===== config.mk =====
export PLATFORM = ihp-sg13g2
export DESIGN_NAME = alu_unit_flat
export DESIGN_NICKNAME = d
export VERILOG_FILES = /design/src/rtl/alu_pkg.sv /design/src/rtl/alu_if.sv /design/src/rtl/alu_mul64.sv /design/src/rtl/alu_unit.sv /design/src/flat_wrapper.sv
export SDC_FILE = /design/constraint.sdc
export NUM_CORES = 2
export LEC_CHECK = 0
export BUFFER_PORTS_ARGS = -buffer_cell sg13g2_buf_2
export CORE_ASPECT_RATIO = 1.75
export CORE_MARGIN = 25
export CORE_UTILIZATION = 55
export CTS_CLUSTER_DIAMETER = 200
export DETAILED_ROUTE_END_ITERATION = 10
export GPL_TIMING_DRIVEN = 0
export PLACE_DENSITY = 0.69
export SYNTH_ARGS = -nofsm -noshare
export SYNTH_HDL_FRONTEND = slang
export SYNTH_SLANG_ARGS = --single-unit

===== constraint.sdc =====
create_clock -name clk -period 6.8 [get_ports clk]
set_input_delay 0.68 -clock clk [delete_from_list [all_inputs] [get_ports clk]]
set_output_delay 0.68 -clock clk [all_outputs]
set_load 0.005 [all_outputs]

===== src/rtl/alu_pkg.sv =====
// rtl/alu_pkg.sv - shared widths, operation codes and flag indices for the ALU
package alu_pkg;

    localparam int WIDTH = 32;

    typedef enum logic [2:0] {
        ALU_ADD   = 3'b000,
        ALU_SUB   = 3'b001,
        ALU_AND   = 3'b010,
        ALU_ORR   = 3'b011,
        ALU_EOR   = 3'b100,
        ALU_MUL   = 3'b101,
        ALU_SMULL = 3'b110,
        ALU_UMULL = 3'b111
    } alu_op_e;

    localparam int FLAG_N = 3;
    localparam int FLAG_Z = 2;
    localparam int FLAG_C = 1;
    localparam int FLAG_V = 0;

endpackage


===== src/rtl/alu_if.sv =====
// rtl/alu_if.sv - operand/result bundle between the datapath and the ALU
// master: drives ALUControl, A, B; observes ALUFlags, Result, ResultExtra
// slave : the ALU itself
interface alu_if;
    import alu_pkg::*;

    logic [2:0]       ALUControl;
    logic [WIDTH-1:0] A;
    logic [WIDTH-1:0] B;
    logic [3:0]       ALUFlags;
    logic [WIDTH-1:0] Result;
    logic [WIDTH-1:0] ResultExtra;

    modport master (
        output ALUControl, A, B,
        input  ALUFlags, Result, ResultExtra
    );

    modport slave (
        input  ALUControl, A, B,
        output ALUFlags, Result, ResultExtra
    );

endinterface


===== src/rtl/alu_mul64.sv =====
// rtl/alu_mul64.sv - combinational 33x33 signed multiplier, 64-bit product
// a, b    : operands already sign- or zero-extended to 33 bits by the caller
// product : low 64 bits of a*b (the full value of any 32x32 signed/unsigned product)
module alu_mul64 (
    input  logic signed [32:0] a,
    input  logic signed [32:0] b,
    output logic        [63:0] product
);

    logic signed [63:0] a_w;
    logic signed [63:0] b_w;

    // Widening to 64 bits up front keeps the multiply in a 64-bit context,
    // so truncation drops only bits a 32x32 product can never reach.
    assign a_w = {{31{a[32]}}, a};
    assign b_w = {{31{b[32]}}, b};
    assign product = a_w * b_w;

endmodule


===== src/rtl/alu_unit.sv =====
// rtl/alu_unit.sv - 32-bit ALU with NZCV flags and registered outputs
// clk   : rising-edge clock
// rst_n : asynchronous active-low reset, clears all outputs
// bus   : slave side of alu_if (ALUControl/A/B in; ALUFlags/Result/ResultExtra out, one cycle later)
module alu_unit
    import alu_pkg::*;
(
    input  logic   clk,
    input  logic   rst_n,
    alu_if.slave   bus
);

    alu_op_e          op;
    logic             is_sub;
    logic [WIDTH-1:0] b_add;
    logic [WIDTH:0]   sum;
    logic signed [32:0] mul_a;
    logic signed [32:0] mul_b;
    logic [63:0]      product;

    logic [WIDTH-1:0] res_d;
    logic [WIDTH-1:0] ext_d;
    logic             c_d;
    logic             v_d;
    logic [3:0]       flags_d;

    assign op = alu_op_e'(bus.ALUControl);

    // Shared adder: SUB is A + ~B + 1, so carry out means "no borrow".
    assign is_sub = (op == ALU_SUB);
    assign b_add  = is_sub ? ~bus.B : bus.B;
    assign sum    = {1'b0, bus.A} + {1'b0, b_add} + {{WIDTH{1'b0}}, is_sub};

    // Only SMULL sign-extends; MUL's low word is identical either way.
    assign mul_a = {(op == ALU_SMULL) & bus.A[WIDTH-1], bus.A};
    assign mul_b = {(op == ALU_SMULL) & bus.B[WIDTH-1], bus.B};

    alu_mul64 u_mul (
        .a       (mul_a),
        .b       (mul_b),
        .product (product)
    );

    always_comb begin
        res_d = '0;
        ext_d = '0;
        c_d   = 1'b0;
        v_d   = 1'b0;
        case (op)
            ALU_ADD, ALU_SUB: begin
                res_d = sum[WIDTH-1:0];
                c_d   = sum[WIDTH];
                // Overflow: operands agree in sign (ADD) or differ (SUB),
                // and the result sign departs from A.
                v_d   = ((bus.A[WIDTH-1] ^ bus.B[WIDTH-1]) == is_sub) &&
                        (sum[WIDTH-1] != bus.A[WIDTH-1]);
            end
            ALU_AND: res_d = bus.A & bus.B;
            ALU_ORR: res_d = bus.A | bus.B;
            ALU_EOR: res_d = bus.A ^ bus.B;
            ALU_MUL: res_d = product[WIDTH-1:0];
            ALU_SMULL, ALU_UMULL: begin
                res_d = product[WIDTH-1:0];
                ext_d = product[63:WIDTH];
            end
            default: res_d = '0;
        endcase
    end

    // ext_d is zero outside the long multiplies, so one 64-bit zero test
    // serves every op; N comes from the top word only for the long forms.
    always_comb begin
        flags_d         = '0;
        flags_d[FLAG_N] = (op == ALU_SMULL || op == ALU_UMULL) ? ext_d[WIDTH-1] : res_d[WIDTH-1];
        flags_d[FLAG_Z] = ({ext_d, res_d} == '0);
        flags_d[FLAG_C] = c_d;
        flags_d[FLAG_V] = v_d;
    end

    always_ff @(posedge clk or negedge rst_n) begin
        if (!rst_n) begin
            bus.Result      <= '0;
            bus.ResultExtra <= '0;
            bus.ALUFlags    <= '0;
        end else begin
            bus.Result      <= res_d;
            bus.ResultExtra <= ext_d;
            bus.ALUFlags    <= flags_d;
        end
    end

endmodule


===== src/flat_wrapper.sv =====
// flat-port wrapper written by rule: the top's interface ports become plain ports
module alu_unit_flat import alu_pkg::*;
  (clk, rst_n, bus_ALUControl, bus_A, bus_B, bus_ALUFlags, bus_Result, bus_ResultExtra);
  alu_if bus_i ();
  input  logic clk;
  input  logic rst_n;
  input wire logic [$bits(bus_i.ALUControl)-1:0] bus_ALUControl;
  input wire logic [$bits(bus_i.A)-1:0] bus_A;
  input wire logic [$bits(bus_i.B)-1:0] bus_B;
  output wire logic [$bits(bus_i.ALUFlags)-1:0] bus_ALUFlags;
  output wire logic [$bits(bus_i.Result)-1:0] bus_Result;
  output wire logic [$bits(bus_i.ResultExtra)-1:0] bus_ResultExtra;
  assign bus_i.ALUControl = bus_ALUControl;
  assign bus_i.A = bus_A;
  assign bus_i.B = bus_B;
  assign bus_ALUFlags = bus_i.ALUFlags;
  assign bus_Result = bus_i.Result;
  assign bus_ResultExtra = bus_i.ResultExtra;
  alu_unit u_core (.clk(clk), .rst_n(rst_n), .bus(bus_i));
endmodule

==> results.py <==
metrics = {
    "layout": {
        "syn2layout_area_growth_pct": 18.7,
        "num-nets-final": 13000,
        "post-route-util_pct": 65.6,
        "layout.filler_cells": 11900,
        "fin_area_sq_mm": 0.141,
        "final_layout_size_suffix_gt1_share_pct": 12.7,
    },
    "clocking": {
        "htree_num_levels": 4,
        "clk_transition_reported_paths_ns": 0.03,
        "numCtsBuffers": 17,
        "buffers_from_clock_root_to_sink_at_most": 2,
        "ctsHoldBuffers": 0,
        "clock_tree_from_tritoncts": "done",
        "cts-root-buf": "sg13g2_buf_16",
        "tritoncts_num_sinks": 68,
    },
    "floorplan": {
        "tap_cells": 0,
        "initial_utilization_pct": 55.3,
        "placementRows": 162,
        "io_pins": 137,
        "die_w_um": 401,
        "die_span_in_y_um": 664,
        "die_ar_sq_mm": 0.266,
        "coreArea_sq_mm": 0.215,
    },
    "drt": {
        "dr_wl_metal4_um": 127000,
        "detail_route.wirelength_um": 463000,
        "drc_violations_left": 16,
        "route.vias.total": 92400,
        "drt_iter0_drc": 12400,
        "wl_metal3_um": 136000,
        "drtAntennaViolNets": 0,
        "top_layer_used": "Metal5",
        "viasPerCell": 7.15,
        "first_pass_iteration_count_of_the_detailed_router": 11,
        "metal2_length_um": 192000,
        "wl_per_cell_um": 35.8,
    },
    "yosys": {
        "synth.most_common_cell": "sg13g2_nand2_1",
        "synth.yosys.warnings": 1,
        "syn-num-nets": 11300,
        "postSynthCellCount": 11300,
        "post_synth_instance_area_sq_mm": 0.119,
        "postSynth.topFlopCell": "sg13g2_dfrbpq_1",
        "netlist.area_leader.share_pct": 20.6,
        "syn_area_per_cell_sq_um": 10.5,
        "number_of_distinct_library_cell_variants_in_the_gate_level_netlist_after_synthesis": 38,
        "sequential_area_share_after_synthesis_pct": 2.81,
        "synth_top_cells_by_count": "1774 x sg13g2_nand2_1, 1682 x sg13g2_xnor2_1, 1170 x sg13g2_o21ai_1",
        "synth.largest_area_cell": "sg13g2_xnor2_1",
        "synth_seq_cells": 68,
        "ys_top_cells_by_area": "sg13g2_xnor2_1 21%, sg13g2_nand2_1 11%, sg13g2_o21ai_1 8.9%",
    },
    "sta": {
        "hold_viol": 0,
        "final_max_slew_viol_count": 0,
        "max_fanout_violation_count": 2,
        "setup_repair_after_global_routing_missed_its_margin": "true",
        "tightestPinTransition_ns": 0.961,
        "worst_slack_ns": -1.33,
        "finalSetupViolCount": 11,
        "slew_headroom_pct": 61.7,
        "finalWorstPathRequiredPeriod_ns": 8.13,
        "fin_crit_sh_pct": 120,
        "hold-worst-slack_ns": 0.878,
        "fmax_ghz": 0.123,
    },
    "global_route": {
        "wire_length_of_the_first_global_routing_pass_um": 628000,
        "grt_pass1_vias": 76800,
        "all_layer_gr_usage_pct": 21.1,
        "maximum_number_of_pins_on_one_net_before_global_route_repair": 17,
        "grt_remaining_overflow": 0,
        "antenna_found_initial": 5,
    },
    "job": {
        "cap_violations": 0,
    },
    "critical_path": {
        "crit_path_max_incr_delay_ns": 0.86,
        "timing.critical_path.mode_cell": "sg13g2_buf_16",
        "crit_path_top_delay_cell": "sg13g2_nand4_1",
        "cp_data_arrival_time_ns": 8.31,
        "worst-setup-path-type": "primary input to flop",
        "critPathLaunch": "bus_A[3]",
        "critPathCaptureType": "flop",
        "critical_path.endpoint": "u_core.bus.ALUFlags[2]",
        "worstPathRequired_ns": 6.98,
        "startpoint_type": "primary input",
        "worst-path-max-fanout": 6,
    },
    "hold_path": {
        "min_path_cells": 4,
        "hold_class": "primary input to flop",
    },
    "run_status": {
        "outcome": "finished, violations left",
        "violations": "design-rule violations, max-fanout violations, negative setup slack",
    },
    "placed_design": {
        "gp_congestion": 0.665,
        "portBuffers": 73,
        "place_area_sq_mm": 0.124,
        "place.detailed.hpwl_um": 375000,
    },
}
[final cells by class]
type                            instances  area [sq um]  area share [%]
Buffer                               1491         17400            12.4
Multi-Input combinational cell       9444         99400            70.6
Clock buffer                           17           771           0.548
Sequential cell                        68          3330            2.37
Antenna cell                            5          27.2          0.0193
Inverter                              234          1300           0.926
Timing Repair Buffer                 1653         18500            13.1
Clock inverter                         12          65.3          0.0464
[cells by family (layout without fill, tap and decap cells)]
| group | Yosys count | count (layout) | synth area share, % |
|---|---|---|---|
| other cells | 0 | 5 | 0 |
| xor+xnor | 2221 | 2221 | 27.2 |
| simple gates | 4487 | 4487 | 32.2 |
| mux | 39 | 39 | 0.613 |
| flops | 68 | 68 | 2.81 |
| buf+inv | 1765 | 3407 | 14.5 |
| compound gates | 2697 | 2697 | 22.7 |
[worst min-delay path by stage]
stage,startpoint,endpoint
global placement,u_core.bus.Result[31],bus_Result[31]
CTS,bus_B[3],u_core.bus.Result[3]
floorplan,rst_n,u_core.bus.ALUFlags[0]
finish,bus_ALUControl[1],u_core.bus.ResultExtra[12]
detailed placement,u_core.bus.ResultExtra[21],bus_ResultExtra[21]
global route,bus_B[3],u_core.bus.Result[3]
[critical path, delay by kind of cell]
family / cells / cell delay [ns]
AO/OA/AOI/OAI: 12 / 1.70
XOR/XNOR: 3 / 0.41
buffers and inverters: 16 / 1.69
AND/OR/NAND/NOR: 15 / 3.61
[per-stage QoR]
stage                     cells  setup TNS (ns)  setup slack [ns]
after floorplan           11300               0             0.843
after global placement    11400          -20.69             -3.32
after detailed placement  11900          -62.79             -4.37
after CTS                 12700           -3.02            -0.941
after global routing      12900          -11.58             -1.69
final                     12900           -7.89             -1.33
[timing repair]
action,CTS,global route
gates resized for setup,1145,229
setup endpoints to repair,44,22
pin swaps,516,345
setup buffers,733,281
[per-layer routing]
metal   track usage [%]  up-vias
Metal5            0.113        -
Metal4             14.4     1376
Metal3             22.6     8673
Metal2             51.4    41600
Metal1                -    40700
[layout by cell type (no fill, tap or decap), drive strengths merged, types with 192 or more instances in the layout]
| master | Yosys | final |
|---|---|---|
| o21ai | 1170 | 1170 |
| and2 | 302 | 302 |
| nand4 | 318 | 318 |
| nand3 | 242 | 242 |
| inv | 234 | 246 |
| nor3 | 192 | 192 |
| nand2 | 1779 | 1779 |
| xor2 | 539 | 539 |
| nor2 | 771 | 771 |
| a21oi | 710 | 710 |
| a21o | 317 | 317 |
| a22oi | 378 | 378 |
| xnor2 | 1682 | 1682 |
| buf | 1531 | 3161 |
| or2 | 227 | 227 |
[registers in the layout (all words and copies together), names as in the netlist]
register / count
u_core.bus.ResultExtra: 32
u_core.bus.Result: 32
u_core.bus.ALUFlags: 4
Power is not shown: default switching activity piles up to over one toggle a cycle in this logic, so the estimate is an artifact.
